This design was run with modified .lib files in place of the original ASAP7 PDK's. Gate delays, capacitances and power were changed (see the excerpt below), so these are not the results of the original ASAP7. The PDK's .lef, .gds and wire RC files are unchanged.

File: src/rtl/settle_timer.sv
// Loadable down-counter; expired_o is high while the count is zero.
// Load takes effect on the next edge; no backpressure.
module settle_timer #(
    parameter int W = 2
) (
    input  logic         clk,
    input  logic         rst_n,
    input  logic         load_i,
    input  logic [W-1:0] load_val_i,
    input  logic         en_i,
    output logic         expired_o
);

    logic [W-1:0] count_q;

    always_ff @(posedge clk or negedge rst_n) begin
        if (!rst_n) begin
            count_q <= '0;
        end else if (load_i) begin
            count_q <= load_val_i;
        end else if (en_i && (count_q != '0)) begin
            count_q <= count_q - W'(1);
        end
    end

    assign expired_o = (count_q == '0);

endmodule

File: config.mk
export PLATFORM = asap7
export DESIGN_NAME = settle_timer
export DESIGN_NICKNAME = d
export VERILOG_FILES = /design/src/rtl/settle_timer.sv
export SDC_FILE = /design/constraint.sdc
export NUM_CORES = 1
export LEC_CHECK = 0
export BC_NLDM_LIB_FILES = /design/modified/asap7sc7p5t_AO_RVT_FF_nldm_211120.lib /design/modified/asap7sc7p5t_INVBUF_RVT_FF_nldm_220122.lib /design/modified/asap7sc7p5t_OA_RVT_FF_nldm_211120.lib /design/modified/asap7sc7p5t_SIMPLE_RVT_FF_nldm_211120.lib /design/modified/asap7sc7p5t_SEQ_RVT_FF_nldm_220123.lib
export BUFFER_PORTS_ARGS = -buffer_cell BUFx2_ASAP7_75t_R
export CORE_AREA = 1 1 5.1 5.3
export CORNER = BC
export DETAILED_ROUTE_END_ITERATION = 16
export DIE_AREA = 0 0 6.1 6.3
export MAX_ROUTING_LAYER = M5
export PLACE_DENSITY = 0.36
export REMOVE_ABC_BUFFERS = 1
export SLEW_MARGIN = 20
export SYNTH_ARGS = -nofsm -noshare
export SYNTH_HDL_FRONTEND = slang
export SYNTH_SLANG_ARGS = --single-unit
File: constraint.sdc
# times in ps, capacitances in fF
create_clock -name clk -period 320 [get_ports clk]
set_clock_uncertainty 15 [all_clocks]
set_input_delay 64 -clock clk [delete_from_list [all_inputs] [get_ports clk]]
set_output_delay 64 -clock clk [all_outputs]
set_load 2 [all_outputs]
File: asap7_excerpts/config.mk
# From asap7/config.mk (excerpt)
# A value set with ?= is a default, which the design's own settings replace.
export DONT_USE_CELLS          = *x1p*_ASAP7* *xp*_ASAP7*
export DONT_USE_CELLS          += SDF* ICG*
export IO_PLACER_H             ?= M4
export IO_PLACER_V             ?= M5
export MIN_ROUTING_LAYER       ?= M2
export MIN_CLK_ROUTING_LAYER   ?= M4
export MAX_ROUTING_LAYER       ?= M7
File: asap7_excerpts/tech.lef
# From asap7/lef/asap7_tech_1x_201209.lef (excerpt)
LAYER M2
  TYPE ROUTING ;
  DIRECTION HORIZONTAL ;
  WIDTH 0.018 ;
  PITCH 0.045 0.036 ;
END M2
LAYER M3
  TYPE ROUTING ;
  DIRECTION VERTICAL ;
  PITCH 0.036 ;
  WIDTH 0.018 ;
END M3
LAYER M4
  TYPE ROUTING ;
  DIRECTION HORIZONTAL ;
  PITCH 0.048 ;
  WIDTH 0.024 ;
END M4
LAYER M5
  TYPE ROUTING ;
  DIRECTION VERTICAL ;
  PITCH 0.048 ;
  WIDTH 0.024 ;
END M5
LAYER M6
  TYPE ROUTING ;
  DIRECTION HORIZONTAL ;
  PITCH 0.064 ;
  WIDTH 0.032 ;
END M6
LAYER M7
  TYPE ROUTING ;
  DIRECTION VERTICAL ;
  PITCH 0.064 ;
  WIDTH 0.032 ;
  TYPE ROUTING ;
  DIRECTION VERTICAL ;
END M7
# From asap7/lef/asap7sc7p5t_28_R_1x_220121a.lef (excerpt)
SITE asap7sc7p5t
  CLASS CORE ;
  SIZE 0.054 BY 0.270 ;
END asap7sc7p5t
File: asap7_excerpts/setRC.tcl
# From asap7/setRC.tcl (excerpt)
# kohm/um and fF/um, for estimates until the routed wires are extracted.
set_layer_rc -layer M2 -resistance 4.62311E-02 -capacitance 1.84542E-01
set_layer_rc -layer M3 -resistance 3.63251E-02 -capacitance 1.53955E-01
set_layer_rc -layer M4 -resistance 2.03083E-02 -capacitance 1.89434E-01
set_layer_rc -layer M5 -resistance 1.93005E-02 -capacitance 1.71593E-01
set_layer_rc -layer M6 -resistance 1.18619E-02 -capacitance 1.76146E-01
set_layer_rc -layer M7 -resistance 1.25311E-02 -capacitance 1.47030E-01
set_wire_rc -signal -resistance 3.23151E-02 -capacitance 1.73323E-01
set_wire_rc -clock -resistance 5.13971E-02 -capacitance 1.44549E-01
File: asap7_excerpts/modified/cells.lib
/* modified .lib: these are not the original PDK's values */
/* An excerpt, not the whole library; the values are the modified ones that the flow read. It holds,
   for a selection of cell families, the type with the most total area after synthesis of the first
   run. Some cells of the worst setup path after layout of the first run are included. Some of that
   path's arcs have their delay table, with only the index points near the path's slews and loads.
   Further tables are examples, with their first few index points only. Units and nominal
   conditions, the same in each file, are given once. Everything else is left out. */
/* /design/modified/asap7sc7p5t_AO_RVT_FF_nldm_211120.lib (modified) */
library (asap7sc7p5t_AO_RVT_FF_nldm_211120) {
  delay_model : table_lookup;
  capacitive_load_unit (1,ff);
  leakage_power_unit : "1pW";
  time_unit : "1ps";
  voltage_unit : "1V";
  input_threshold_pct_fall : 50;
  input_threshold_pct_rise : 50;
  nom_voltage : 0.77;
  output_threshold_pct_fall : 50;
  output_threshold_pct_rise : 50;
  slew_lower_threshold_pct_fall : 10;
  slew_lower_threshold_pct_rise : 10;
  slew_upper_threshold_pct_fall : 90;
  slew_upper_threshold_pct_rise : 90;
  lu_table_template (delay_template_7x7_x1) {
    variable_1 : input_net_transition;
    variable_2 : total_output_net_capacitance;
  }
  power_lut_template (power_template_7x7_x1) {
    variable_1 : input_transition_time;
    variable_2 : total_output_net_capacitance;
  }
  cell (AOI211x1_ASAP7_75t_R) {
    area : 0.17496;
    leakage_power () {
      value : 38.5378;
    }
    pin (Y) {
      direction : output;
      function : "(!A1 * !B * !C) + (!A2 * !B * !C)";
      timing () {
        related_pin : "A1";
        timing_sense : negative_unate;
        timing_type : combinational;
        cell_rise (delay_template_7x7_x1) {
          index_1 ("5, 10, 20");
          index_2 ("0.72, 1.44");
          values ( \
            "13.1885, 16.9635", \
            "14.628, 18.4203", \
            "16.7524, 20.8219" \
          );
        }
      }
      internal_power () {
        related_pin : "C";
        when : "(!A1 * !A2 * !B)";
        rise_power (power_template_7x7_x1) {
          index_1 ("5, 10");
          index_2 ("0.72, 1.44");
          values ( \
            "0.378755, 0.385359", \
            "0.370306, 0.374791" \
          );
        }
      }
    }
    pin (A1) {
      direction : input;
      capacitance : 0.952401;
    }
    pin (A2) {
      direction : input;
      capacitance : 1.03688;
    }
    pin (B) {
      direction : input;
      capacitance : 1.01408;
    }
    pin (C) {
      direction : input;
      capacitance : 1.10207;
    }
  }
}
/* /design/modified/asap7sc7p5t_INVBUF_RVT_FF_nldm_220122.lib (modified) */
library (asap7sc7p5t_INVBUF_RVT_FF_nldm_211120) {
  lu_table_template (delay_template_7x7_x1) {
    variable_1 : input_net_transition;
    variable_2 : total_output_net_capacitance;
  }
  cell (BUFx2_ASAP7_75t_R) {
    area : 0.0729;
    pin (Y) {
      direction : output;
      function : "A";
      timing () {
        related_pin : "A";
        timing_sense : positive_unate;
        timing_type : combinational;
        cell_fall (delay_template_7x7_x1) {
          index_1 ("5, 10");
          index_2 ("1.44, 2.88");
          values ( \
            "14.1988, 16.5418", \
            "15.935, 18.2798" \
          );
        }
      }
    }
    pin (A) {
      direction : input;
      capacitance : 0.54819;
    }
  }
  cell (INVx1_ASAP7_75t_R) {
    area : 0.04374;
    leakage_power () {
      value : 24.136;
    }
    pin (Y) {
      direction : output;
      function : "!A";
      timing () {
        related_pin : "A";
        timing_sense : negative_unate;
        timing_type : combinational;
        cell_rise (delay_template_7x7_x1) {
          index_1 ("5, 10, 20");
          index_2 ("0.72, 1.44");
          values ( \
            "5.50842, 7.60293", \
            "7.07598, 9.38648", \
            "9.29438, 12.3634" \
          );
        }
      }
    }
    pin (A) {
      direction : input;
      capacitance : 0.977714;
    }
  }
}
/* /design/modified/asap7sc7p5t_OA_RVT_FF_nldm_211120.lib (modified) */
library (asap7sc7p5t_OA_RVT_FF_nldm_211120) {
  lu_table_template (delay_template_7x7_x1) {
    variable_1 : input_net_transition;
    variable_2 : total_output_net_capacitance;
  }
  power_lut_template (power_template_7x7_x1) {
    variable_1 : input_transition_time;
    variable_2 : total_output_net_capacitance;
  }
  cell (OA22x2_ASAP7_75t_R) {
    area : 0.1458;
    leakage_power () {
      value : 98.9951;
    }
    pin (Y) {
      direction : output;
      function : "(A1 * B1) + (A1 * B2) + (A2 * B1) + (A2 * B2)";
      timing () {
        related_pin : "A1";
        timing_sense : positive_unate;
        timing_type : combinational;
        cell_rise (delay_template_7x7_x1) {
          index_1 ("5, 10, 20");
          index_2 ("1.44, 2.88, 5.76");
          values ( \
            "16.0984, 18.5277, 22.7692", \
            "17.3783, 19.8347, 24.0402", \
            "20.3114, 22.7374, 26.9316" \
          );
        }
      }
      internal_power () {
        related_pin : "B2";
        when : "(!A1 * A2 * !B1)";
        rise_power (power_template_7x7_x1) {
          index_1 ("5, 10");
          index_2 ("1.44, 2.88");
          values ( \
            "0.325063, 0.339331", \
            "0.316369, 0.330074" \
          );
        }
      }
    }
    pin (A1) {
      direction : input;
      capacitance : 0.659679;
    }
    pin (A2) {
      direction : input;
      capacitance : 0.701558;
    }
    pin (B1) {
      direction : input;
      capacitance : 0.608259;
    }
    pin (B2) {
      direction : input;
      capacitance : 0.667662;
    }
  }
}
/* /design/modified/asap7sc7p5t_SIMPLE_RVT_FF_nldm_211120.lib (modified) */
library (asap7sc7p5t_SIMPLE_RVT_FF_nldm_250407) {
  lu_table_template (delay_template_7x7) {
    variable_1 : input_net_transition;
    variable_2 : total_output_net_capacitance;
  }
  cell (AND2x2_ASAP7_75t_R) {
    area : 0.08748;
    cell_leakage_power : 73.1116;
    leakage_power () {
      value : 73.1116;
    }
    pin (Y) {
      direction : output;
      function : "(A * B)";
      timing () {
        related_pin : "B";
        timing_sense : positive_unate;
        timing_type : combinational;
        cell_fall (delay_template_7x7) {
          index_1 ("40, 80, 160");
          index_2 ("1.44, 2.88");
          values ( \
            "31.5967, 34.7711", \
            "40.7092, 44.1301", \
            "53.7806, 57.6283" \
          );
        }
      }
    }
    pin (A) {
      direction : input;
      capacitance : 0.672977;
    }
    pin (B) {
      direction : input;
      capacitance : 0.686643;
    }
  }
  cell (TIEHIx1_ASAP7_75t_R) {
    area : 0.04374;
    cell_leakage_power : 0.467017;
    leakage_power () {
      value : 0.467017;
    }
    pin (H) {
      direction : output;
      function : "1";
    }
  }
}
/* /design/modified/asap7sc7p5t_SEQ_RVT_FF_nldm_220123.lib (modified) */
library (asap7sc7p5t_SEQ_RVT_FF_nldm_220123) {
  lu_table_template (delay_template_7x7) {
    variable_1 : input_net_transition;
    variable_2 : total_output_net_capacitance;
  }
  power_lut_template (passive_power_template_7x1) {
    variable_1 : input_transition_time;
  }
  cell (DFFASRHQNx1_ASAP7_75t_R) {
    area : 0.37908;
    leakage_power () {
      value : 177.324;
    }
    pin (QN) {
      direction : output;
      function : "IQN";
      timing () {
        related_pin : "CLK";
        timing_sense : non_unate;
        timing_type : rising_edge;
        cell_fall (delay_template_7x7) {
          index_1 ("5, 10");
          index_2 ("1.44, 2.88, 5.76, 11.52");
          values ( \
            "51.3597, 59.3809, 71.6152, 91.3456", \
            "53.3119, 61.334, 73.5646, 93.2943" \
          );
        }
      }
    }
    pin (CLK) {
      direction : input;
      capacitance : 0.618877;
      internal_power () {
        when : "(!D * !RESETN * !SETN * !QN)";
        rise_power (passive_power_template_7x1) {
          index_1 ("5, 10, 20");
          values ( \
            "0.46161, 0.454931, 0.448461" \
          );
        }
      }
    }
    pin (D) {
      direction : input;
      capacitance : 0.766818;
    }
    pin (RESETN) {
      direction : input;
      capacitance : 0.987578;
    }
    pin (SETN) {
      direction : input;
      capacitance : 1.43229;
    }
    ff (IQN,IQNN) {
      clear : "!SETN";
      clocked_on : "CLK";
      next_state : "!D";
      preset : "!RESETN";
    }
  }
}
(results with the modified .lib)
Cells and area after synthesis of the first run, for the excerpt's cell types

Instances and area:

| cell            | number | area (µm²) |
|---|---|---|
| DFFASRHQNx1     | 2      | 0.758 |
| AOI211x1        | 1      | 0.175 |
| OA22x2          | 1      | 0.146 |
| AND2x2          | 1      | 0.087 |
| INVx1           | 2      | 0.087 |
| TIEHIx1         | 1      | 0.044 |
| other types (3) | 3      | 0.306 |
| all cells       | 11     | 1.604 |

Worst setup path after layout of the first run, arc by arc

Loads are pin plus wire capacitance. Wire resistance can move a delay away from a plain table lookup.

Kind: reg-to-output
Clock arrival at the launching flip-flop: 25.6 ps

Arcs:

| cell        | pins    | edge in and out | wire delay to the input (ps) | slew at the input (ps) | output load (fF) | arc delay (ps) | arrival at the output (ps) |
|---|---|---|---|---|---|---|---|
| DFFASRHQNx1 | CLK->QN | rise->fall      | 0.0                          | 5.8                    | 4.32             | 65.6           | 91.2 |
| AND2x2      | B->Y    | fall->fall      | 0.3                          | 45.1                   | 0.60             | 30.9           | 122.4 |
| BUFx2       | A->Y    | fall->fall      | 0.0                          | 8.7                    | 2.17             | 16.6           | 139.0 |

Arrival time: 139.2 ps
Data required time: 241.0 ps
Setup slack: 101.8 ps

(results with the modified .lib)
==> results.json, run 1 <==
{
  "die-area_um2": 38.4,
  "insertion_delay_ps": 26,
  "synth_comb_area_leader": "compound AO/OA/AOI/OAI gates",
  "boundaryPins": 7,
  "cts.clk_slew.worst_paths_ps": 6,
  "wl_m2_um": 17,
  "postCtsSetupBuffers": 0,
  "slew_headroom_pct": 85.3,
  "synth-seq-cells": 2,
  "synthCells": 11,
  "wl_per_cell_um": 0.706,
  "synth_compound_area_share_pct": 33.6,
  "wl_m3_um": 11,
  "outcome": "finished clean",
  "cts_tree": "built",
  "clock-root-buffer": "BUFx2",
  "clockBufferDepth": 2,
  "holdWs_ps": 10.8,
  "drt_iter0_drc": 0,
  "synth_xor_area_share_pct": 0,
  "drv_slew": 0,
  "antenna_cells": 0,
  "dp_hpwl_um": 29.8,
  "htreeDepth": 1,
  "crit_type": "reg2out",
  "vias": 143,
  "peakVddDrop_mv": 1.46,
  "layout-drive-gt1-share_pct": 57.1,
  "overflow": 0,
  "firstDrtPassIters": 1,
  "dieWidth_um": 6.10,
  "cp_max_fo": 4,
  "largest_registers": "count_q: 2 flops",
  "fin_crit_ps": 218,
  "multi_input_area_um2": 0.714,
  "syn_to_final_growth_pct": 98.2,
  "routed-wl-m4_um": 6,
  "crit_required_ps": 241,
  "placementRows": 15,
  "min_period_over_period_pct": 68.2,
  "start_kind": "flop",
  "ys.warnings.count": 1,
  "tightest_slew_ps": 47.2,
  "drc": 0,
  "grt_usage_pct": 2.03,
  "cts_buffers": 3,
  "hold_violations": 0,
  "drtAntennaViolNets": 0,
  "fmax_mhz": 4580,
  "cts_resized": 0,
  "gp_congestion": 0.503,
  "crit_chain": "AND2x2 -> BUFx2",
  "syn_area_per_cell_um2": 0.146,
  "crit_path_start": "count_q[0]$_DFFE_PN0P_",
  "regArea_um2": 0.758,
  "final_util_pct": 19.4,
  "postCtsHoldBufs": 0,
  "regMostFlops": "count_q",
  "io_buffers": 6,
  "grt_max_degree": 5,
  "p_leak_nw": 0.789,
  "postLayoutSetupSlackWorst_ps": 102,
  "nFillCells": 81,
  "final_area_um2": 3.18,
  "dpl_cell_area_um2": 2.96,
  "worstHoldPathType": "in2async",
  "grt_pass1_vias": 142,
  "cp.arrival_ps": 139,
  "r2r-start": "count_q[1]$_DFFE_PN0P_",
  "yosys.area_share.adder_pct": 0,
  "die_h_um": 6.30,
  "yosysSeqAreaShare_pct": 47.3,
  "drt_wl_total_um": 36,
  "setup_viol": 0,
  "cellPowerDensity_nw_per_um2": 11600,
  "clkSinkCount": 2,
  "synth_cell_types": 9,
  "dp_cells": 48,
  "tns_ps": 0,
  "final-instance-count-excl-fill": 51,
  "largest_reg_flops": 2,
  "slowest_delay_ps": 66,
  "fp.coreArea_um2": 16.4,
  "netlist_area_um2": 1.60,
  "routed_via_density": 2.80,
  "initial_core_util_pct": 9.78,
  "grt_pass1_wl_um": 59,
  "nNetsFinal": 29,
  "finalPower_mw": 0.0368,
  "maxCapViolCount": 0,
  "place_ws_ps": 130,
  "cpMaxStageDelayCell": "DFFASRHQNx1",
  "cp-end-kind": "output pin",
  "rsz0062_at_grt": "no",
  "yosys.area_share.simple_pct": 10.9
}
[worst max-delay path: cells and delay by family (launching register included)]
kind / cells / cell delay [ps]
flops: 1 / 66
buf+inv: 1 / 17
simple gates: 1 / 31
[cells by family (layout without fill, tap and decap cells)]
kind of cell    Yosys count  after routing
buf+inv                   2             11
other cells               1              2
compound gates            4              4
flops                     2              2
simple gates              2              2
[final timing paths]
path	end	slack, ps	cells after the start
setup reg to reg	count_q[0]$_DFFE_PN0P_	173	3
max in group asynchronous	count_q[0]$_DFFE_PN0P_	266	1
min in group clk	count_q[0]$_DFFE_PN0P_	36	2
hold / removal	count_q[1]$_DFFE_PN0P_	11	1
hold reg to reg	count_q[0]$_DFFE_PN0P_	58	2
setup / recovery	expired_o	102	2
[cell usage in the layout, fill, tap and decap left out]
cell	n
OAI21x1	1
AOI211x1	1
AND2x2	1
BUFx2	9
INVx1	2
DFFASRHQNx1	2
OA22x2	1
AO21x2	1
AND3x1	1
TIEHIx1	2
[power breakdown]
part | total (mW) | switching [mW] | internal, mW
Sequential | 0.0132 | 0.00130 | 0.0119
Clock | 0.0171 | 0.00547 | 0.0116
Combinational | 0.00651 | 0.00263 | 0.00388
Total | 0.0368 | 0.00940 | 0.0274
[layout make-up]
class	count	area share, %
well taps	30	27.5
flip-flops and latches	2	23.9
multi-input cells	6	22.5
repair buffers	6	13.8
clock buffers	3	6.88
inverters	2	2.75
tie cells	2	2.75
[per-layer routing]
metal	vias up	track usage [%]
M7	-	-
M6	0	-
M5	0	0.979
M4	4	2.41
M3	14	1.30
M2	70	3.58
M1	55	-
[cell usage after synthesis]
library cell  number  area share (%)
INVx1              2             5.5
OAI21x1            1             7.3
AND3x1             1             5.5
AND2x2             1             5.5
AOI211x1           1              11
TIEHIx1            1             2.7
OA22x2             1             9.1
DFFASRHQNx1        2              47
AO21x2             1             6.4
No activity file was read; power rests on OpenSTA's default activity.
==> run 2: changes to the inputs <==
- clock period: 320 -> 210 ps (I/O delays scaled with it)
(results with the modified .lib)
==> run 2 against run 1 <==
  * Register-to-register slack worse by 110 ps
  * Largest power group unchanged
  * Count of clock-buffer cells in the layout stayed put
  * Combinational power is 60% higher
  * Critical path depth stayed put
  * Die area stayed put
  * Worst setup slack worse by 86 ps
  * Via count is 2.8% lower
==> results.json, run 2 (synthesized netlist as in run 1, its figures left out) <==
{
  "fmax_mhz": 5160,
  "min_period_over_period_pct": 92.3,
  "grt_pass1_wl_um": 60,
  "rsz0062_at_grt": "no",
  "wl_per_cell_um": 0.635,
  "dieWidth_um": 6.10,
  "p_leak_nw": 0.818,
  "regMostFlops": "count_q",
  "cp-end-kind": "output pin",
  "finalPower_mw": 0.0564,
  "gr-usage-m2_pct": 3.07,
  "rr_endpoint": "count_q[0]$_DFFE_PN0P_",
  "slew_headroom_pct": 86.4,
  "drt_iter0_drc": 0,
  "final_common_cell": "BUFx2",
  "outcome": "finished clean",
  "grt_busiest_layer": "M2",
  "cp.depth": 2,
  "drtAntennaViolNets": 0,
  "final_cell_mix": "BUFx2, INVx1, DFFASRHQNx1, TIEHIx1",
  "cp-endpoint": "expired_o",
  "nNetsFinal": 30,
  "postCtsSetupBuffers": 0,
  "r2r_cells": 3,
  "htreeDepth": 1,
  "overflow": 0,
  "cp.arrival_ps": 137,
  "grt_pass1_vias": 160,
  "maxCapViolCount": 0,
  "antenna_cells": 0,
  "clock-root-buffer": "BUFx2",
  "grt_usage_pct": 1.98,
  "reg2reg_setup_slack_ps": 64,
  "crit_chain": "AND2x2 -> BUFx2",
  "hold_violations": 0,
  "cts_buffers": 3,
  "cpMaxStageDelayCell": "DFFASRHQNx1",
  "path_delay_family": "flip-flops",
  "drt_wl_total_um": 33,
  "largest_reg_flops": 2,
  "placementRows": 15,
  "worstHoldPathType": "in2async",
  "fp.coreArea_um2": 16.4,
  "firstDrtPassIters": 1,
  "syn_to_final_growth_pct": 103,
  "vias": 139,
  "drv_slew": 0,
  "clkSinkCount": 2,
  "initial_core_util_pct": 9.78,
  "path_buf_inv": 1,
  "dp_hpwl_um": 28.2,
  "clockBufferDepth": 2,
  "crit_required_ps": 153,
  "grt_use_m3_pct": 1.63,
  "r2r-start": "count_q[1]$_DFFE_PN0P_",
  "io_buffers": 6,
  "crit_path_start": "count_q[0]$_DFFE_PN0P_",
  "layout-drive-gt1-share_pct": 59.1,
  "tns_ps": 0,
  "cp_max_fo": 4,
  "cellPowerDensity_nw_per_um2": 17300,
  "peakVddDrop_mv": 1.26,
  "largest_registers": "count_q: 2 flops",
  "cts.clk_slew.worst_paths_ps": 6,
  "fin_crit_ps": 194,
  "insertion_delay_ps": 26,
  "grt_max_degree": 5,
  "slowest_delay_ps": 64,
  "grtUsagem4_pct": 1.15,
  "cts_tree": "built",
  "crit_type": "reg2out",
  "gp_congestion": 0.498,
  "die_h_um": 6.30,
  "setup_viol": 0,
  "die-area_um2": 38.4,
  "start_kind": "flop",
  "routed_via_density": 2.67,
  "tightest_slew_ps": 43.6,
  "boundaryPins": 7,
  "drc": 0
}
==> run 2: cell types whose count changed in the layout (fill, tap and decap cells not counted) <==
cell | previous run | this run
BUFx2 | 9 | 10
==> run 2: power by group <==
| part | leakage (nW) | internal, mW | switching, mW |
|---|---|---|---|
| clock network | 0.0874 | 0.0177 | 0.00834 |
| registers | 0.217 | 0.0181 | 0.00181 |
| logic | 0.514 | 0.00621 | 0.00419 |
| total | 0.818 | 0.0420 | 0.0143 |
==> run 2: area by class of cell <==
type	count	area (um2)
fill	88	13.2
tap	30	0.875
sequential	2	0.758
multi-input combinational	6	0.714
timing repair buffer	7	0.510
clock buffer	3	0.219
inverter	2	0.0875
tie	2	0.0875
==> run 2: repair_timing <==
| item | 4_1_cts | 5_1_grt |
|---|---|---|
| setup endpoints to repair | 0 | 0 |
| endpoints found under the hold margin | 2 | 0 |
| hold buffers | 1 | 0 |
| resized for setup | 0 | 0 |
==> run 2: how the worst min path moves through the flow <==
stage	to	from	slack, ps	cells past startpoint
global route	count_q[0]$_DFFE_PN0P_	rst_n	0.09	2
floorplan	count_q[0]$_DFFE_PN0P_	rst_n	6	0
finish	count_q[1]$_DFFE_PN0P_	rst_n	1	2
CTS	count_q[1]$_DFFE_PN0P_	rst_n	1	2
detailed placement	count_q[1]$_DFFE_PN0P_	rst_n	17	1
global placement	count_q[1]$_DFFE_PN0P_	rst_n	17	1
==> run 2: metrics by stage <==
stage	util, %	area [um2]	hold WS, ps	worst slack (ps)	cells
after floorplan	-	1.65	5.53	59.7	12
after global placement	18.0	2.96	17.4	44.3	48
after detailed placement	18.0	2.96	16.8	43.9	48
after CTS	19.8	3.25	1.33	15.4	52
after global routing	19.8	3.25	0.0912	10.5	52
final	19.8	3.25	1.33	16.1	52
==> run 2: worst reg2reg max path, stage by stage (launching register included) <==
cell and delay (ps):
DFFASRHQNx1 60, INVx1 12, AND3x1 25, OA22x2 17
==> run 2: layer usage <==
| layer | part of all wire [%] | wire length (um) |
|---|---|---|
| M6 | 0 | 0 |
| M3 | 30 | 10 |
| M2 | 48 | 16 |
| M7 | 0 | 0 |
| M4 | 9.1 | 3 |
| M5 | 9.1 | 3 |
==> run 3: changes to the inputs <==
- clock period: 210 -> 205 ps (I/O delays scaled with it)
(results with the modified .lib)
==> run 3 against run 2 <==
  * Clock power grew 3%
  * Critical endpoint unchanged
  * Worst hold slack gained 11 ps
  * Via count grew 2.9%
  * Global-route usage is the same
  * Final cell count grew 1.9%
==> results.json, run 3 (synthesized netlist as in run 1, its figures left out) <==
{
  "nFillCells": 88,
  "p_sw_mw": 0.0148,
  "drv_slew": 0,
  "crit_required_ps": 149,
  "start_kind": "flop",
  "grt_pass1_wl_um": 60,
  "p_int_mw": 0.0433,
  "gp_congestion": 0.498,
  "clkSinkCount": 2,
  "fmax_mhz": 5180,
  "drc": 0,
  "fp.coreArea_um2": 16.4,
  "clockBufferDepth": 2,
  "final_cell_mix": "BUFx2, INVx1, DFFASRHQNx1, TIEHIx1",
  "cp.arrival_ps": 137,
  "p_leak_nw": 0.847,
  "final_common_cell": "BUFx2",
  "vias": 143,
  "crit_chain": "AND2x2 -> BUFx2",
  "firstDrtPassIters": 1,
  "htreeDepth": 1,
  "initial_core_util_pct": 9.78,
  "slew_headroom_pct": 86.4,
  "boundaryPins": 7,
  "postLayoutSetupSlackWorst_ps": 12.1,
  "path_delay_family": "flip-flops",
  "grtUsagem4_pct": 1.15,
  "dp_cells": 48,
  "multi_input_area_um2": 0.714,
  "outcome": "finished clean",
  "die_h_um": 6.30,
  "grt_busiest_layer": "M2",
  "cts_tree": "built",
  "cts.clk_slew.worst_paths_ps": 6,
  "drtAntennaViolNets": 0,
  "peakVddDrop_mv": 1.29,
  "min_period_over_period_pct": 94.1,
  "largest_reg_flops": 2,
  "place_ws_ps": 39.9,
  "gr-usage-m2_pct": 3.07,
  "final-instance-count-excl-fill": 53,
  "cts_resized": 0,
  "path_buf_inv": 1,
  "slowest_delay_ps": 64,
  "hold_violations": 0,
  "layout-drive-gt1-share_pct": 60.9,
  "insertion_delay_ps": 26,
  "clock-root-buffer": "BUFx2",
  "grt_pass1_vias": 160,
  "setup_viol": 0,
  "nNetsFinal": 31,
  "routed_via_density": 2.70,
  "drt_iter0_drc": 0,
  "cp-end-kind": "output pin",
  "cts_buffers": 3,
  "holdWs_ps": 12.3,
  "clockPowerShare_pct": 45.9,
  "overflow": 0,
  "tightest_slew_ps": 43.6,
  "dp_hpwl_um": 28.2,
  "swShare_pct": 25.4,
  "rsz0062_at_grt": "no",
  "grt_usage_pct": 1.98,
  "crit_type": "reg2out",
  "grt_max_degree": 5,
  "final_util_pct": 20.3,
  "postCtsSetupBuffers": 0,
  "seqPwrFrac_pct": 35.1,
  "p_comb_share_pct": 19.0,
  "cellPowerDensity_nw_per_um2": 17500,
  "drt_wl_total_um": 34,
  "grt_use_m3_pct": 1.63,
  "fin_crit_ps": 193,
  "die-area_um2": 38.4,
  "worstHoldPathType": "in2async",
  "tns_ps": 0,
  "wl_per_cell_um": 0.642,
  "maxCapViolCount": 0,
  "regMostFlops": "count_q",
  "largest_registers": "count_q: 2 flops",
  "dieWidth_um": 6.10,
  "regArea_um2": 0.758,
  "io_buffers": 6,
  "cp_max_fo": 4,
  "dpl_cell_area_um2": 2.96,
  "final_area_um2": 3.32,
  "syn_to_final_growth_pct": 107,
  "finalPower_mw": 0.0581,
  "antenna_cells": 0,
  "cpMaxStageDelayCell": "DFFASRHQNx1",
  "placementRows": 15
}
## run 3: cell count changes in the layout (fill, tap and decap cells not counted), sizes merged
cell  previous run  this run
BUF             10        11
## run 3: cell type report
cell class	instances	area share [%]
Tap cell	30	26.3
Sequential cell	2	22.8
Multi-Input combinational cell	6	21.5
Timing Repair Buffer	8	17.5
Clock buffer	3	6.58
Inverter	2	2.63
Tie cell	2	2.63
## run 3: worst paths after layout
kind                                   startpoint  cells past startpoint  slack [ps]                     end
setup / recovery           count_q[0]$_DFFE_PN0P_                      2          12               expired_o
hold / removal                              rst_n                      3          12  count_q[1]$_DFFE_PN0P_
setup reg to reg           count_q[1]$_DFFE_PN0P_                      3          59  count_q[0]$_DFFE_PN0P_
hold reg to reg            count_q[0]$_DFFE_PN0P_                      2          56  count_q[0]$_DFFE_PN0P_
max in group asynchronous                   rst_n                      3         149  count_q[0]$_DFFE_PN0P_
min in group clk                    load_val_i[0]                      2          13  count_q[0]$_DFFE_PN0P_
## run 3: repair_timing
item                                    CTS  global route
hold endpoints to repair                  2             2
endpoints found under the setup margin    0             0
hold buffers                              1             1
## run 3: worst min-delay path: cells and delay by family
| kind | cells | cell delay, ps |
|---|---|---|
| buffers and inverters | 3 | 37 |
## run 3: per-layer routing
layer	part of all wire, %	wire (um)
M2	47	16
M3	29	10
M4	8.8	3
M5	8.8	3
M6	0	0
M7	0	0
## run 3: power groups by stage
| stage | Clock [mW] | Sequential (mW) | Combinational [mW] |
|---|---|---|---|
| floorplan | 0 | 0.0205 | 0.00616 |
| global placement | 0 | 0.0206 | 0.0103 |
| detailed placement | 0 | 0.0206 | 0.0103 |
| CTS | 0.0273 | 0.0204 | 0.0107 |
| global route | 0.0296 | 0.0205 | 0.0116 |
| finish | 0.0267 | 0.0204 | 0.0110 |
